--- config.mk ---
export PLATFORM = asap7
export DESIGN_NAME = keypad_scanner
export DESIGN_NICKNAME = d
export VERILOG_FILES = /design/src/rtl/keypad_scanner_pkg.sv /design/src/rtl/keypad_scanner_debounce.sv /design/src/rtl/keypad_scanner.sv
export SDC_FILE = /design/constraint.sdc
export NUM_CORES = 1
export LEC_CHECK = 0
export BUFFER_PORTS_ARGS = -buffer_cell BUFx2_ASAP7_75t_R
export CAP_MARGIN = 20
export CORE_MARGIN = 2.5
export CORE_UTILIZATION = 50
export CORNER = BC
export DETAILED_ROUTE_END_ITERATION = 16
export PLACE_DENSITY_LB_ADDON = 0.25
export SYNTH_ARGS = -nofsm -noshare
export SYNTH_HDL_FRONTEND = slang
export SYNTH_SLANG_ARGS = --single-unit
--- constraint.sdc ---
# times in ps, capacitances in fF
create_clock -name clk -period 445 [get_ports clk]
set_input_delay 44.5 -clock clk [delete_from_list [all_inputs] [get_ports clk]]
set_output_delay 44.5 -clock clk [all_outputs]
set_load 5 [all_outputs]
--- src/rtl/keypad_scanner_pkg.sv ---
// Shared types, constants and key-code helpers for the 4x4 keypad scanner.
package keypad_scanner_pkg;

   localparam int unsigned COLS    = 4;
   localparam int unsigned ROWS    = 4;
   localparam int unsigned FRAME_W = COLS * ROWS;

   localparam logic ST_IDLE    = 1'b0;
   localparam logic ST_PRESSED = 1'b1;

   typedef enum logic [1:0] {
      CLS_NONE   = 2'd0,
      CLS_SINGLE = 2'd1,
      CLS_MULTI  = 2'd2
   } frame_cls_e;

   // Debounced frame summary handed from the debouncer to the scanner FSM.
   typedef struct packed {
      logic               frame_done;
      logic               stable;
      frame_cls_e         cls;
      logic [FRAME_W-1:0] frame;
   } frame_info_t;

   function automatic logic [3:0] kp_code(input logic [1:0] r, input logic [1:0] c);
      return {r, c};
   endfunction

   // Frame bit 4c+r is row r seen while column c was driven; 0 means pressed.
   function automatic frame_cls_e classify(input logic [FRAME_W-1:0] f);
      logic [4:0] zeros;
      zeros = '0;
      for (int unsigned i = 0; i < FRAME_W; i++) begin
         zeros = zeros + {4'b0000, ~f[4'(i)]};
      end
      if (zeros == 5'd0) begin
         return CLS_NONE;
      end else if (zeros == 5'd1) begin
         return CLS_SINGLE;
      end
      return CLS_MULTI;
   endfunction

   function automatic logic [3:0] frame_code(input logic [FRAME_W-1:0] f);
      logic [3:0] code;
      code = '0;
      for (int unsigned c = 0; c < COLS; c++) begin
         for (int unsigned r = 0; r < ROWS; r++) begin
            if (!f[4'(c * ROWS + r)]) begin
               code = kp_code(2'(r), 2'(c));
            end
         end
      end
      return code;
   endfunction

endpackage

--- src/rtl/keypad_scanner_debounce.sv ---
// Assembles per-column row samples into frames and counts consecutive identical frames.
module kp_debounce
   import keypad_scanner_pkg::*;
#(
   parameter int unsigned DEBOUNCE = 4
) (
   input  logic        clk,
   input  logic        rst_n,
   input  logic        capture,
   input  logic [1:0]  col,
   input  logic [3:0]  rows_s,
   output frame_info_t info
);

   localparam int unsigned ST_W = (DEBOUNCE < 1) ? 1 : $clog2(DEBOUNCE + 1);
   localparam logic [ST_W-1:0] ST_MAX = ST_W'(DEBOUNCE);

   logic [FRAME_W-1:0] frame_q, frame_d;
   logic [FRAME_W-1:0] prev_q, prev_d;
   logic [ST_W-1:0]    stable_cnt_q, stable_cnt_d;
   logic               done_q, done_d;
   logic               stable_q, stable_d;
   frame_cls_e         cls_q, cls_d;
   logic [FRAME_W-1:0] new_frame;

   always_comb begin
      frame_d      = frame_q;
      prev_d       = prev_q;
      stable_cnt_d = stable_cnt_q;
      done_d       = 1'b0;
      stable_d     = stable_q;
      cls_d        = cls_q;
      new_frame    = frame_q;
      new_frame[{col, 2'b00} +: 4] = rows_s;
      if (capture) begin
         frame_d = new_frame;
         // Capturing the last column closes the frame.
         if (col == 2'(COLS - 1)) begin
            done_d = 1'b1;
            if (new_frame == prev_q) begin
               stable_cnt_d = (stable_cnt_q == ST_MAX) ? stable_cnt_q : stable_cnt_q + ST_W'(1);
            end else begin
               stable_cnt_d = '0;
            end
            prev_d   = new_frame;
            stable_d = (stable_cnt_d == ST_MAX);
            cls_d    = classify(new_frame);
         end
      end
   end

   always_ff @(posedge clk or negedge rst_n) begin
      if (!rst_n) begin
         frame_q      <= '1;
         prev_q       <= '1;
         stable_cnt_q <= '0;
         done_q       <= 1'b0;
         stable_q     <= 1'b0;
         cls_q        <= CLS_NONE;
      end else begin
         frame_q      <= frame_d;
         prev_q       <= prev_d;
         stable_cnt_q <= stable_cnt_d;
         done_q       <= done_d;
         stable_q     <= stable_d;
         cls_q        <= cls_d;
      end
   end

   always_comb begin
      info.frame_done = done_q;
      info.stable     = stable_q;
      info.cls        = cls_q;
      info.frame      = prev_q;
   end

endmodule

--- src/rtl/keypad_scanner.sv ---
// 4x4 matrix keypad scanner: column drive, row synchroniser, press/release FSM and entry register.
module keypad_scanner
   import keypad_scanner_pkg::*;
#(
   parameter int unsigned SCAN_DIV = 1000,
   parameter int unsigned DEBOUNCE = 4
) (
   input  logic        clk,
   input  logic        nReset,
   input  logic [3:0]  rows,
   input  logic        clr,
   output logic [3:0]  cols,
   output logic [3:0]  key_code,
   output logic        key_valid,
   output logic [31:0] value,
   output logic        busy
);

   localparam int unsigned     CNT_W    = $clog2(SCAN_DIV);
   localparam logic [CNT_W-1:0] CNT_LAST = CNT_W'(SCAN_DIV - 1);

   logic [3:0]       rows_meta_q, rows_meta_d;
   logic [3:0]       rows_sync_q, rows_sync_d;
   logic [CNT_W-1:0] cnt_q, cnt_d;
   logic [1:0]       col_q, col_d;
   logic [3:0]       cols_q, cols_d;
   logic             state_q, state_d;
   logic [3:0]       key_code_q, key_code_d;
   logic             key_valid_q, key_valid_d;
   logic [31:0]      value_q, value_d;
   logic             busy_q, busy_d;
   logic             last_c;
   frame_info_t      info;

   // Synchroniser and column dwell/rotation.
   always_comb begin
      rows_meta_d = rows;
      rows_sync_d = rows_meta_q;
      last_c      = (cnt_q == CNT_LAST);
      cnt_d       = last_c ? '0 : cnt_q + CNT_W'(1);
      col_d       = last_c ? col_q + 2'd1 : col_q;
      cols_d      = ~(4'b0001 << col_d);
   end

   kp_debounce #(
      .DEBOUNCE (DEBOUNCE)
   ) u_debounce (
      .clk     (clk),
      .rst_n   (nReset),
      .capture (last_c),
      .col     (col_q),
      .rows_s  (rows_sync_q),
      .info    (info)
   );

   // Press/release FSM; acts only on completed frames.
   always_comb begin
      state_d     = state_q;
      key_valid_d = 1'b0;
      key_code_d  = key_code_q;
      value_d     = value_q;
      case (state_q)
         ST_IDLE: begin
            if (info.frame_done && info.stable && info.cls == CLS_SINGLE) begin
               state_d     = ST_PRESSED;
               key_valid_d = 1'b1;
               key_code_d  = frame_code(info.frame);
               value_d     = {value_q[27:0], key_code_d};
            end
         end
         ST_PRESSED: begin
            if (info.frame_done && info.stable && info.cls == CLS_NONE) begin
               state_d = ST_IDLE;
            end
         end
         default: state_d = ST_IDLE;
      endcase
      // A clear beats a simultaneous key entry.
      if (clr) begin
         value_d = '0;
      end
      busy_d = (state_d == ST_PRESSED);
   end

   always_ff @(posedge clk or negedge nReset) begin
      if (!nReset) begin
         rows_meta_q <= '1;
         rows_sync_q <= '1;
         cnt_q       <= '0;
         col_q       <= '0;
         cols_q      <= 4'b1110;
         state_q     <= ST_IDLE;
         key_code_q  <= '0;
         key_valid_q <= 1'b0;
         value_q     <= '0;
         busy_q      <= 1'b0;
      end else begin
         rows_meta_q <= rows_meta_d;
         rows_sync_q <= rows_sync_d;
         cnt_q       <= cnt_d;
         col_q       <= col_d;
         cols_q      <= cols_d;
         state_q     <= state_d;
         key_code_q  <= key_code_d;
         key_valid_q <= key_valid_d;
         value_q     <= value_d;
         busy_q      <= busy_d;
      end
   end

   always_comb begin
      cols      = cols_q;
      key_code  = key_code_q;
      key_valid = key_valid_q;
      value     = value_q;
      busy      = busy_q;
   end

endmodule

==> results of run 1 <==
==> layout make-up <==
class	count	area share (%)
well taps	90	2.93
flip-flops and latches	101	42.7
clock buffers	12	1.81
repair buffers	74	6.82
tie cells	101	4.93
inverters	79	3.91
multi-input cells	300	36.5
clock inverters	3	0.326
==> final timing paths <==
path,slack [ps],startpoint,end
worst max-delay path,20,col_q[0]$_DFF_PN0_,u_debounce.cls_q[0]$_DFFE_PN0P_
worst min-delay path,11,nReset,cnt_q[1]$_DFF_PN0_
worst max register to register,20,col_q[0]$_DFF_PN0_,u_debounce.cls_q[0]$_DFFE_PN0P_
worst min register to register,31,rows_meta_q[2]$_DFF_PN1_,rows_sync_q[2]$_DFF_PN1_
max in group asynchronous,300,nReset,value[3]$_DFFE_PN0P_
min in group clk,14,clr,value[0]$_DFFE_PN0P_
==> timing repair <==
| action | CTS | global route |
|---|---|---|
| pin swaps | 1 | 0 |
| setup endpoints to repair | 2 | 2 |
| resized for setup | 0 | 0 |
| cloned | 0 | 0 |
| hold endpoints to repair | 6 | 4 |
| hold buffers | 5 | 4 |
| setup buffers | 1 | 2 |
==> registers in the layout, indices dropped and copies added (netlist names) <==
register / cells
busy: 1
cnt_q: 10
col_q: 2
cols: 4
key_code: 4
key_valid: 1
rows_meta_q: 4
rows_sync_q: 4
u_debounce.cls_q: 2
u_debounce.done_q: 1
u_debounce.frame_q: 16
u_debounce.prev_q: 16
u_debounce.stable_cnt_q: 3
u_debounce.stable_q: 1
value: 32
==> synth_stat cells, drive strengths merged (4+ instances only) <==
| cell | number |
|---|---|
| AND2 | 14 |
| AND3 | 24 |
| AND4 | 7 |
| AND5 | 4 |
| AO21 | 32 |
| AOI21 | 23 |
| BUF | 24 |
| DFFASRHQN | 101 |
| INV | 79 |
| NAND2 | 47 |
| NOR2 | 13 |
| OA21 | 23 |
| OA211 | 34 |
| OAI21 | 5 |
| OR2 | 4 |
| OR3 | 14 |
| OR4 | 6 |
| OR5 | 5 |
| XNOR2 | 24 |
| XOR2 | 6 |
==> stage by stage <==
step,instance area [sq um],hold slack [ps]
final,89.6,10.8
after global routing,89.6,9.27
after CTS,88.7,0.820
after detailed placement,86.3,31.3
after global placement,86.3,31.1
after floorplan,81.0,18.7
==> power groups by stage <==
| stage | clock network (uW) | logic, uW | registers, uW |
|---|---|---|---|
| after global routing | 227 | 42.8 | 198 |
| after floorplan | 0 | 25.6 | 204 |
| after CTS | 217 | 38.0 | 198 |
| final | 214 | 40.4 | 198 |
| after detailed placement | 0 | 36.3 | 205 |
| after global placement | 0 | 36.0 | 205 |
==> cell families (layout without fill, tap and decap cells) <==
kind of cell / Yosys count / in the layout / synth area share (%)
simple gates: 140 / 140 / 17.3
compound gates: 127 / 127 / 18.4
fa+ha+maj: 3 / 3 / 0.704
buf+inv: 103 / 168 / 7.27
other cells: 1 / 101 / 0.0571
xor+xnor: 30 / 30 / 6.34
flops: 101 / 101 / 50.0
==> cell usage in the layout (no fill, tap or decap), drive strengths merged, types with 7 or more instances in the layout <==
| cell | synthesis | routed |
|---|---|---|
| AND4 | 7 | 7 |
| AOI21 | 23 | 23 |
| OA211 | 34 | 34 |
| INV | 79 | 82 |
| TIEHI | 1 | 101 |
| OR3 | 14 | 14 |
| BUF | 24 | 86 |
| NAND2 | 47 | 47 |
| AO21 | 32 | 32 |
| XNOR2 | 24 | 24 |
| AND3 | 24 | 24 |
| OA21 | 23 | 23 |
| NOR2 | 13 | 13 |
| AND2 | 14 | 14 |
| DFFASRHQN | 101 | 101 |
==> worst max-delay path: stages (launching register included) <==
cell and delay [ps]:
DFFASRHQNx1_ASAP7_75t_R 49, BUFx6f_ASAP7_75t_R 20, NAND2x2_ASAP7_75t_R 14, AO21x1_ASAP7_75t_R 25, XNOR2x2_ASAP7_75t_R 29, FAx1_ASAP7_75t_R 42, FAx1_ASAP7_75t_R 44, BUFx3_ASAP7_75t_R 21
INVx1_ASAP7_75t_R 7, OA211x2_ASAP7_75t_R 27, OR4x1_ASAP7_75t_R 29, XNOR2x2_ASAP7_75t_R 26, XOR2x2_ASAP7_75t_R 26, NOR2x1_ASAP7_75t_R 6, OR5x1_ASAP7_75t_R 34, OAI22x1_ASAP7_75t_R 12
==> metal layers <==
layer / wire (microns) / vias up / global-route usage, %
M4: 147 / 29 / 1.79
M6: 0 / 0 / 0
M5: 20 / 0 / 1.16
M3: 812 / 316 / 12.7
M1: - / 1895 / -
M2: 556 / 2988 / 13.8
M7: 0 / - / 0
==> key figures, run 1 <==
Route
  • DRC viols: 0
  • Number of DRC markers after the initial detailed-route iteration: 176
  • Via total after detailed routing: 5228
  • Final routed wirelength across all metal layers: 1.54 mm
  • Routed wire length per instance: 2.02 microns
  • Number of iterations in the first detailed-routing pass: 3
  • Routed Antenna Nets: 0
  • Via density: 6.88

Global route
  • Via count of the first global-routing pass: 4587
  • Final global-route overflow total: 0
  • Pin count of the biggest net entering global routing: 58
  • Wire length of the first global-routing pass: 2.40 mm
  • Global Route Usage Sum: 6.11%

Synthesis
  • Cell variety after synth: 43
  • Fraction of the yosys area taken by sequential cells: 50.0%
  • Top area cells in the synthesized netlist: DFFASRHQNx1_ASAP7_75t_R 50%, NAND2x1_ASAP7_75t_R 5.3%, OA211x2_ASAP7_75t_R 5.2%, XNOR2x2_ASAP7_75t_R 4.4%, INVx1_ASAP7_75t_R 4.3%
  • Ys async rst share: 100%
  • Register bit total from synthesis: 101
  • Synthesized instance count: 505
  • Fraction of post-synthesis cell area in the top cell type by area: 50.0%
  • Count of synthesis-stage warnings from yosys: 1
  • Synthesized area per cell: 0.152 sq um
  • Netlist area before placement: 76.6 sq um
  • Cell taking the most area after synthesis: DFFASRHQNx1_ASAP7_75t_R
  • Primary flip-flop cell chosen by synthesis mapping: DFFASRHQNx1_ASAP7_75t_R

Timing
  • Slew of the pin with the lowest slew margin: 133 ps
  • Minimum setup slack in the final design: 20.4 ps
  • Headroom to the max-slew limit: 58.3%
  • RSZ-0062 raised after global routing: false
  • Final setup skew: 4.29 ps
  • Final Max Slew Viols: 0
  • Final period util: 95.4%
  • Number of hold violations in the final report: 0
  • Post-route setup TNS: 0 ps
  • Final count of negative-setup-slack endpoints: 0
  • Max Fclk: 2350 MHz
  • Time the worst path needs with I/O delays and setup: 425 ps

Cells and area
  • Layout Cells excl Fill: 760
  • Area taken by flip-flops and latches: 38.3 sq um
  • Layout cell share with drive strength beyond 1: 31.0%
  • Antenna cell count: 0
  • Final-layout fill cell count: 745
  • Final cell utilization of the core: 59.9%
  • Number of nets in the layout: 675
  • Area growth from synthesis to layout: 16.9%
  • Area used by multi-input combinational logic: 32.7 sq um

Worst setup path
  • Arr. time, crit path: 462 ps
  • Crit path max fanout: 8
  • Type of element capturing the critical path: register
  • Setup CP Type: register to register
  • Type of origin of the critical path: register
  • Worst endpoint required time: 482 ps
  • Worst reg-to-reg path cell count: 15

Die
  • Overall die height: 17.4 microns
  • I/O pin cnt: 49
  • DIE WIDTH: 17.4 microns
  • Starting density of the core: 51.2%
  • Die Area: 302 sq um
  • Placeable core region: 150 sq um
  • Number of standard-cell rows in the floorplan: 45

Job
  • Number of violations of the max-capacitance limit: 0

Power and ir drop
  • Net load switching power: 143 uW
  • Peak supply drop: 3.05 mV
  • Relative contribution of sequential cells to total power: 43.8%
  • Cell-internal power: 310 uW
  • Clk pwr share: 47.3%
  • Cell area power density: 5060 nW/um^2
  • Logic pwr share: 8.9%
  • Total Power: 453 uW
  • Net switching fraction of the power: 31.5%
  • Static Leakage: 0.0461 uW

Clock tree
  • Buffer type at the clock tree root: BUFx4_ASAP7_75t_R
  • Max Buffers Root-to-Sink: 2
  • CTS tree: built
  • H-tree depth: 3
  • Total clock buffers created by CTS: 9
  • Worst-path clk slew: 23 ps
  • Clock sink count: 101
  • Latest clock arrival within the worst-skew pair: 50 ps

Place
  • DP Cell Count: 732
  • GP Congestion: 0.580
  • Buffers added on ports: 48
  • Detailed-placement wirelength estimate: 1.13 mm
  • Worst slack at placement: -11.8 ps

Outcome
  • Result of the run: complete, no violations

Worst hold path
  • Classification of the worst-slack hold path: input port to async pin
Note: power is estimated with default switching activity, not from simulation.
==> inputs of run 2 (changes only) <==
--- a/config.mk
+++ b/config.mk
@@ -11,7 +11,7 @@
 export CORE_UTILIZATION = 50
 export CORNER = BC
 export DETAILED_ROUTE_END_ITERATION = 16
-export PLACE_DENSITY_LB_ADDON = 0.25
+export PLACE_DENSITY = 0.84
 export SYNTH_ARGS = -nofsm -noshare
 export SYNTH_HDL_FRONTEND = slang
 export SYNTH_SLANG_ARGS = --single-unit
==> run 2 against run 1 <==
Against the previous run:
- largest power group unchanged
- die area stayed put
- combinational power is 4% lower
- cell count is 0.66% lower
- worst hold slack worse by 8.1 ps
- sequential share of layout area is 0.18 points higher
- clock power is 3% lower
==> key figures, run 2 (synthesized netlist as in run 1, its figures left out) <==
Place
  • Detailed-placement wirelength estimate: 1.11 mm
  • GP Congestion: 0.584
  • Worst slack at placement: -12.9 ps
  • Buffers added on ports: 48

Cells and area
  • Area growth from synthesis to layout: 16.4%
  • Number of nets in the layout: 670
  • Most used cells in the layout excluding fill and tap cells: 101 x DFFASRHQNx1_ASAP7_75t_R, 101 x TIEHIx1_ASAP7_75t_R, 76 x INVx1_ASAP7_75t_R
  • Layout cell share with drive strength beyond 1: 30.5%
  • Flip-flop count of the largest register, all copies and words added: 32
  • Antenna cell count: 0

Worst hold path
  • Count of cells along the worst hold path: 2
  • Classification of the worst-slack hold path: input port to register

Global route
  • Global Route Usage Sum: 5.93%
  • Via count of the first global-routing pass: 4647
  • Pin count of the biggest net entering global routing: 44
  • Final global-route overflow total: 0
  • Wire length of the first global-routing pass: 2.37 mm

Clock tree
  • Latest clock arrival within the worst-skew pair: 51 ps
  • H-tree depth: 3
  • Total clock buffers created by CTS: 9
  • Worst-path clk slew: 23 ps
  • Clock sink count: 101
  • Buffer type at the clock tree root: BUFx4_ASAP7_75t_R
  • Max Buffers Root-to-Sink: 2
  • # resized after CTS: 0
  • CTS tree: built

Timing
  • Max Fclk: 2400 MHz
  • Minimum setup slack in the final design: 27.6 ps
  • Slew of the pin with the lowest slew margin: 121 ps
  • Final period util: 93.8%
  • Post-route setup TNS: 0 ps
  • Headroom to the max-slew limit: 62.2%
  • RSZ-0062 raised after global routing: false
  • Final Max Slew Viols: 0
  • Time the worst path needs with I/O delays and setup: 417 ps
  • Number of hold violations in the final report: 0
  • Final count of negative-setup-slack endpoints: 0
  • Final setup skew: 3.84 ps

Worst setup path
  • Delay of the slowest critical-path stage: 48 ps
  • Critical path buffers and inverters: 3
  • Type of origin of the critical path: register
  • Cell count along the critical path: 15
  • Type of element capturing the critical path: register
  • Crit-path cells: BUFx6f > NAND2x2 > AO21x1 > XNOR2x2 > FAx1 > FAx1 > BUFx3 > INVx1 > OA211x2 > OR4x1 > XNOR2x2 > XOR2x2 > NOR2x1 > OR5x1 > OAI22x1
  • Max stage delay cell, worst path: DFFASRHQNx1_ASAP7_75t_R
  • Crit path max fanout: 10
  • Worst endpoint required time: 482 ps
  • Arr. time, crit path: 454 ps
  • Setup CP Type: register to register
  • Delay-heaviest family, CP: simple AND/OR/NAND/NOR gates
  • Worst reg-to-reg path cell count: 15

Route
  • Via density: 6.87
  • Number of DRC markers after the initial detailed-route iteration: 126
  • Routed wire length per instance: 1.94 microns
  • Via total after detailed routing: 5184
  • Final routed wirelength across all metal layers: 1.46 mm
  • DRC viols: 0
  • Routed Antenna Nets: 0
  • Number of iterations in the first detailed-routing pass: 4

Die
  • Placeable core region: 150 sq um
  • Starting density of the core: 51.2%
  • DIE WIDTH: 17.4 microns
  • Overall die height: 17.4 microns
  • Die Area: 302 sq um
  • Number of standard-cell rows in the floorplan: 45
  • I/O pin cnt: 49

Power and ir drop
  • Static Leakage: 0.0452 uW
  • Cell area power density: 4980 nW/um^2
  • Peak supply drop: 1.78 mV

Outcome
  • Result of the run: complete, no violations

Job
  • Number of violations of the max-capacitance limit: 0
==> run 2: cell types whose count changed in the layout (fill, tap and decap cells not counted) <==
cell and change:
BUFx6f_ASAP7_75t_R -1, CKINVDCx5p33_ASAP7_75t_R +2, BUFx12_ASAP7_75t_R -1, BUFx16f_ASAP7_75t_R -1
BUFx2_ASAP7_75t_R -2, INVx4_ASAP7_75t_R -1, BUFx3_ASAP7_75t_R -1
==> run 2: per-layer routing <==
layer	wire length (microns)	GRT usage (%)
M2	546	13.6
M4	153	1.75
M7	0	0
M5	24	1.40
M6	0	0
M3	741	12.0
==> run 2: area by class of cell <==
class                           instances  area, sq um
Tap cell                               90         2.62
Multi-Input combinational cell        300         32.7
Clock buffer                           11         1.39
Inverter                               79         3.50
Clock inverter                          4        0.846
Timing Repair Buffer                   69         5.41
Tie cell                              101         4.42
Sequential cell                       101         38.3
Fill cell                             713         60.4
==> run 2: metrics by stage <==
| step | std cells | hold slack [ps] | area (sq um) | utilization, % | total power, uW |
|---|---|---|---|---|---|
| finish | 755 | 2.69 | 89.2 | 59.6 | 444 |
| global route | 755 | 0.185 | 89.2 | 59.6 | 459 |
| CTS | 751 | 0.390 | 88.8 | 59.3 | 445 |
| detailed placement | 730 | 31.3 | 86.1 | 57.5 | 241 |
| global placement | 730 | 31.0 | 86.1 | 57.5 | 240 |
| floorplan | 605 | 18.7 | 81.0 | - | 230 |
==> run 2: worst reg2reg max path: stages (launching register included) <==
cell and delay, ps:
DFFASRHQNx1_ASAP7_75t_R 48, BUFx6f_ASAP7_75t_R 21, NAND2x2_ASAP7_75t_R 16, AO21x1_ASAP7_75t_R 25, XNOR2x2_ASAP7_75t_R 29, FAx1_ASAP7_75t_R 43, FAx1_ASAP7_75t_R 34, BUFx3_ASAP7_75t_R 19
INVx1_ASAP7_75t_R 8, OA211x2_ASAP7_75t_R 27, OR4x1_ASAP7_75t_R 29, XNOR2x2_ASAP7_75t_R 26, XOR2x2_ASAP7_75t_R 26, NOR2x1_ASAP7_75t_R 7, OR5x1_ASAP7_75t_R 34, OAI22x1_ASAP7_75t_R 12
==> run 2: worst paths after layout <==
kind,slack [ps],endpoint,from
max,28,u_debounce.cls_q[0]$_DFFE_PN0P_,col_q[1]$_DFF_PN0_
min,3,rows_meta_q[2]$_DFF_PN1_,rows[2]
max reg2reg,28,u_debounce.cls_q[0]$_DFFE_PN0P_,col_q[1]$_DFF_PN0_
min reg2reg,30,rows_sync_q[3]$_DFF_PN1_,rows_meta_q[3]$_DFF_PN1_
max in group asynchronous,326,u_debounce.frame_q[0]$_DFFE_PN1P_,nReset
min in group asynchronous,8,u_debounce.cls_q[0]$_DFFE_PN0P_,nReset
==> run 2: power by group <==
part / switching [uW] / total [uW] / internal, uW
Clock: 120 / 207 / 87.1
Combinational: 26.2 / 38.9 / 12.7
Sequential: 1.12 / 198 / 197
Total: 147 / 444 / 297
==> run 2: timing repair <==
item,in CTS,in global routing
hold buffers,5,2
pin swaps,1,0
setup endpoints to repair,2,2
setup buffers,1,2
hold endpoints to repair,6,2
==> inputs of run 3 (changes only) <==
--- a/config.mk
+++ b/config.mk
@@ -8,10 +8,12 @@
 export BUFFER_PORTS_ARGS = -buffer_cell BUFx2_ASAP7_75t_R
 export CAP_MARGIN = 20
 export CORE_MARGIN = 2.5
-export CORE_UTILIZATION = 50
+export CORE_UTILIZATION = 45
 export CORNER = BC
 export DETAILED_ROUTE_END_ITERATION = 16
-export PLACE_DENSITY = 0.84
+export PLACE_DENSITY = 0.78
 export SYNTH_ARGS = -nofsm -noshare
 export SYNTH_HDL_FRONTEND = slang
+export SYNTH_HIERARCHICAL = 1
+export SYNTH_MINIMUM_KEEP_SIZE = 0
 export SYNTH_SLANG_ARGS = --single-unit
==> run 3 against run 2 <==
Against the previous run:
- total power is 2.7% lower
- worst hold slack better by 0.84 ps
- critical path depth did not move
- core utilization is 6.2 points lower
==> key figures, run 3 <==
Route
  • Number of DRC markers after the initial detailed-route iteration: 203
  • Via density: 6.69
  • Via total after detailed routing: 5553
  • DRC viols: 0
  • Routed wire length per instance: 1.87 microns
  • Final routed wirelength across all metal layers: 1.56 mm
  • Number of iterations in the first detailed-routing pass: 4
  • Routed Antenna Nets: 0

Worst setup path
  • Setup CP Type: register to register
  • Arr. time, crit path: 480 ps
  • Type of element capturing the critical path: register
  • Worst reg-to-reg path cell count: 15
  • Worst endpoint required time: 491 ps
  • Type of origin of the critical path: register
  • Crit path max fanout: 10

Synthesis
  • Fraction of the yosys area taken by sequential cells: 47.3%
  • Cell variety after synth: 36
  • Count of synthesis-stage warnings from yosys: 33
  • Post-synth top cells: 107 x INVx1_ASAP7_75t_R, 101 x DFFASRHQNx1_ASAP7_75t_R, 64 x NAND2x1_ASAP7_75t_R
  • Fraction of post-synthesis cell area in the top cell type by area: 47.3%
  • Simple-gate area share of the yosys netlist: 21.5%
  • Cell taking the most area after synthesis: DFFASRHQNx1_ASAP7_75t_R
  • Xor-xnor portion of the synthesized cell area: 3.62%
  • Ys async rst share: 100%
  • Combinational family with the most area after synthesis: simple AND/OR/NAND/NOR gates
  • Synthesized-area fraction occupied by adder cells: 1.17%
  • Netlist area before placement: 81.0 sq um
  • Synthesized area per cell: 0.138 sq um
  • Compound-cell area share of the yosys netlist: 17.5%
  • Synthesized instance count: 585
  • Dominant cell by count in the synthesized netlist: INVx1_ASAP7_75t_R
  • Register bit total from synthesis: 101
  • Top area cells in the synthesized netlist: DFFASRHQNx1_ASAP7_75t_R 47%, NAND2x1_ASAP7_75t_R 6.9%, INVx1_ASAP7_75t_R 5.8%, OA211x2_ASAP7_75t_R 5.2%, AND3x1_ASAP7_75t_R 4.2%
  • Primary flip-flop cell chosen by synthesis mapping: DFFASRHQNx1_ASAP7_75t_R

Timing
  • RSZ-0062 raised after global routing: false
  • Final Max Slew Viols: 0
  • Final count of negative-setup-slack endpoints: 0
  • Slew of the pin with the lowest slew margin: 256 ps
  • Max Fclk: 2310 MHz
  • Number of hold violations in the final report: 0
  • WHS: 3.53 ps
  • Final setup skew: 3.21 ps
  • Time the worst path needs with I/O delays and setup: 434 ps
  • Final period util: 97.5%
  • Headroom to the max-slew limit: 19.9%

Place
  • DP Cell Count: 808
  • Detailed-placement wirelength estimate: 1.16 mm
  • GP Congestion: 0.582
  • Buffers added on ports: 48

Global route
  • Pin count of the biggest net entering global routing: 102
  • Wire length of the first global-routing pass: 2.50 mm
  • Final global-route overflow total: 0
  • Global Route Usage Sum: 5.49%
  • Via count of the first global-routing pass: 5004

Power and ir drop
  • Total Power: 432 uW
  • Static Leakage: 0.0499 uW
  • Cell area power density: 4680 nW/um^2
  • Peak supply drop: 2.37 mV

Worst hold path
  • Classification of the worst-slack hold path: input port to register
  • Count of cells along the worst hold path: 2

Clock tree
  • Worst-path clk slew: 21 ps
  • Buffer type at the clock tree root: BUFx4_ASAP7_75t_R
  • H-tree depth: 3
  • Latest clock arrival within the worst-skew pair: 49 ps
  • Clock sink count: 101
  • Max Buffers Root-to-Sink: 2
  • CTS tree: built
  • Total clock buffers created by CTS: 9

Cells and area
  • Area growth from synthesis to layout: 14.1%
  • Number of nets in the layout: 741
  • Most common library cell in the layout ignoring fill and taps: INVx1_ASAP7_75t_R
  • Layout Cells excl Fill: 830
  • Final-layout fill cell count: 865
  • Flip-flop count of the largest register, all copies and words added: 32
  • Layout cell share with drive strength beyond 1: 27.7%
  • Area taken by flip-flops and latches: 38.3 sq um
  • Final cell utilization of the core: 53.4%
  • Area used by multi-input combinational logic: 35.4 sq um
  • Most used cells in the layout excluding fill and tap cells: 105 x INVx1_ASAP7_75t_R, 101 x DFFASRHQNx1_ASAP7_75t_R, 101 x TIEHIx1_ASAP7_75t_R
  • Antenna cell count: 0

Die
  • Overall die height: 18.4 microns
  • Die Area: 339 sq um
  • Starting density of the core: 46.9%
  • Number of standard-cell rows in the floorplan: 48
  • I/O pin cnt: 49
  • DIE WIDTH: 18.4 microns
  • Placeable core region: 173 sq um

Job
  • Number of violations of the max-capacitance limit: 0

Outcome
  • Result of the run: complete, no violations
## run 3: cell count changes after synthesis, moves of 5 or more
cell,previous run,this run
INVx1_ASAP7_75t_R,76,107
NAND2x1_ASAP7_75t_R,46,64
AND3x1_ASAP7_75t_R,23,39
AOI21x1_ASAP7_75t_R,23,10
OAI21x1_ASAP7_75t_R,5,15
OR2x2_ASAP7_75t_R,4,14
XNOR2x2_ASAP7_75t_R,21,11
OA21x2_ASAP7_75t_R,23,29
BUFx2_ASAP7_75t_R,16,21
## run 3: final cells by class
class                           count  area share [%]
Inverter                          111            5.37
Multi-Input combinational cell    343            38.3
Tap cell                           96            3.03
Clock buffer                       13            1.70
Clock inverter                      2           0.189
Tie cell                          101            4.78
Sequential cell                   101            41.4
Timing Repair Buffer               63            5.18
## run 3: kinds of logic after synthesis
| logic type | Yosys count |
|---|---|
| and+or+nand+nor | 190 |
| buffers and inverters | 139 |
| AOI/OAI and AO/OA | 130 |
| DFF | 101 |
| xor gates and xnor gates | 18 |
| adders and majority gates | 5 |
| other | 2 |
## run 3: critical path, stage by stage, from the launching register on
cell                     delay (ps)
DFFASRHQNx1_ASAP7_75t_R          54
INVx2_ASAP7_75t_R                20
BUFx3_ASAP7_75t_R                27
NAND2x2_ASAP7_75t_R              21
AO21x1_ASAP7_75t_R               26
FAx1_ASAP7_75t_R                 52
FAx1_ASAP7_75t_R                 33
BUFx3_ASAP7_75t_R                20
INVx1_ASAP7_75t_R                 7
OA211x2_ASAP7_75t_R              25
OR4x1_ASAP7_75t_R                25
XOR2x2_ASAP7_75t_R               26
XNOR2x2_ASAP7_75t_R              28
XNOR2x1_ASAP7_75t_R              15
OR3x1_ASAP7_75t_R                20
OA211x2_ASAP7_75t_R              27
## run 3: routing by layer
| layer | wire [microns] | global-route usage [%] | vias up |
|---|---|---|---|
| M1 | - | - | 2079 |
| M2 | 581 | 12.1 | 3132 |
| M3 | 824 | 11.7 | 303 |
| M4 | 125 | 1.49 | 39 |
| M5 | 24 | 1.21 | 0 |
| M6 | 0 | 0 | 0 |
| M7 | 0 | 0 | - |
## run 3: power breakdown
part           internal (uW)  switching, uW
clock                   89.6            109
combinational           10.1           25.3
sequential               197          0.420
## run 3: final timing paths
check / end / slack, ps / from
max: u_debounce/cls_q[0]$_DFFE_PN0P_ / 11 / col_q[0]$_DFF_PN0_
min: rows_meta_q[2]$_DFF_PN1_ / 4 / rows[2]
max reg2reg: u_debounce/cls_q[0]$_DFFE_PN0P_ / 11 / col_q[0]$_DFF_PN0_
min reg2reg: rows_sync_q[1]$_DFF_PN1_ / 30 / rows_meta_q[1]$_DFF_PN1_
max in group asynchronous: u_debounce/frame_q[4]$_DFFE_PN1P_ / 311 / nReset
min in group asynchronous: u_debounce/stable_cnt_q[1]$_DFFE_PN0P_ / 9 / nReset
## run 3: what timing repair did
item                                    CTS  global route
hold buffers                              4             2
hold endpoints to repair                  4             3
setup buffers                             1             0
endpoints found under the setup margin    1             1
pin swaps                                 1             1
resized for setup                         0             1
## run 3: through the flow
step	TNS [ps]	instance area, sq um	setup slack, ps
floorplan	0	85.4	3.93
global placement	-5.50	90.1	-5.50
detailed placement	-11.8	90.1	-11.8
CTS	0	92.2	13.0
global route	0	92.4	1.03
finish	0	92.4	11.3
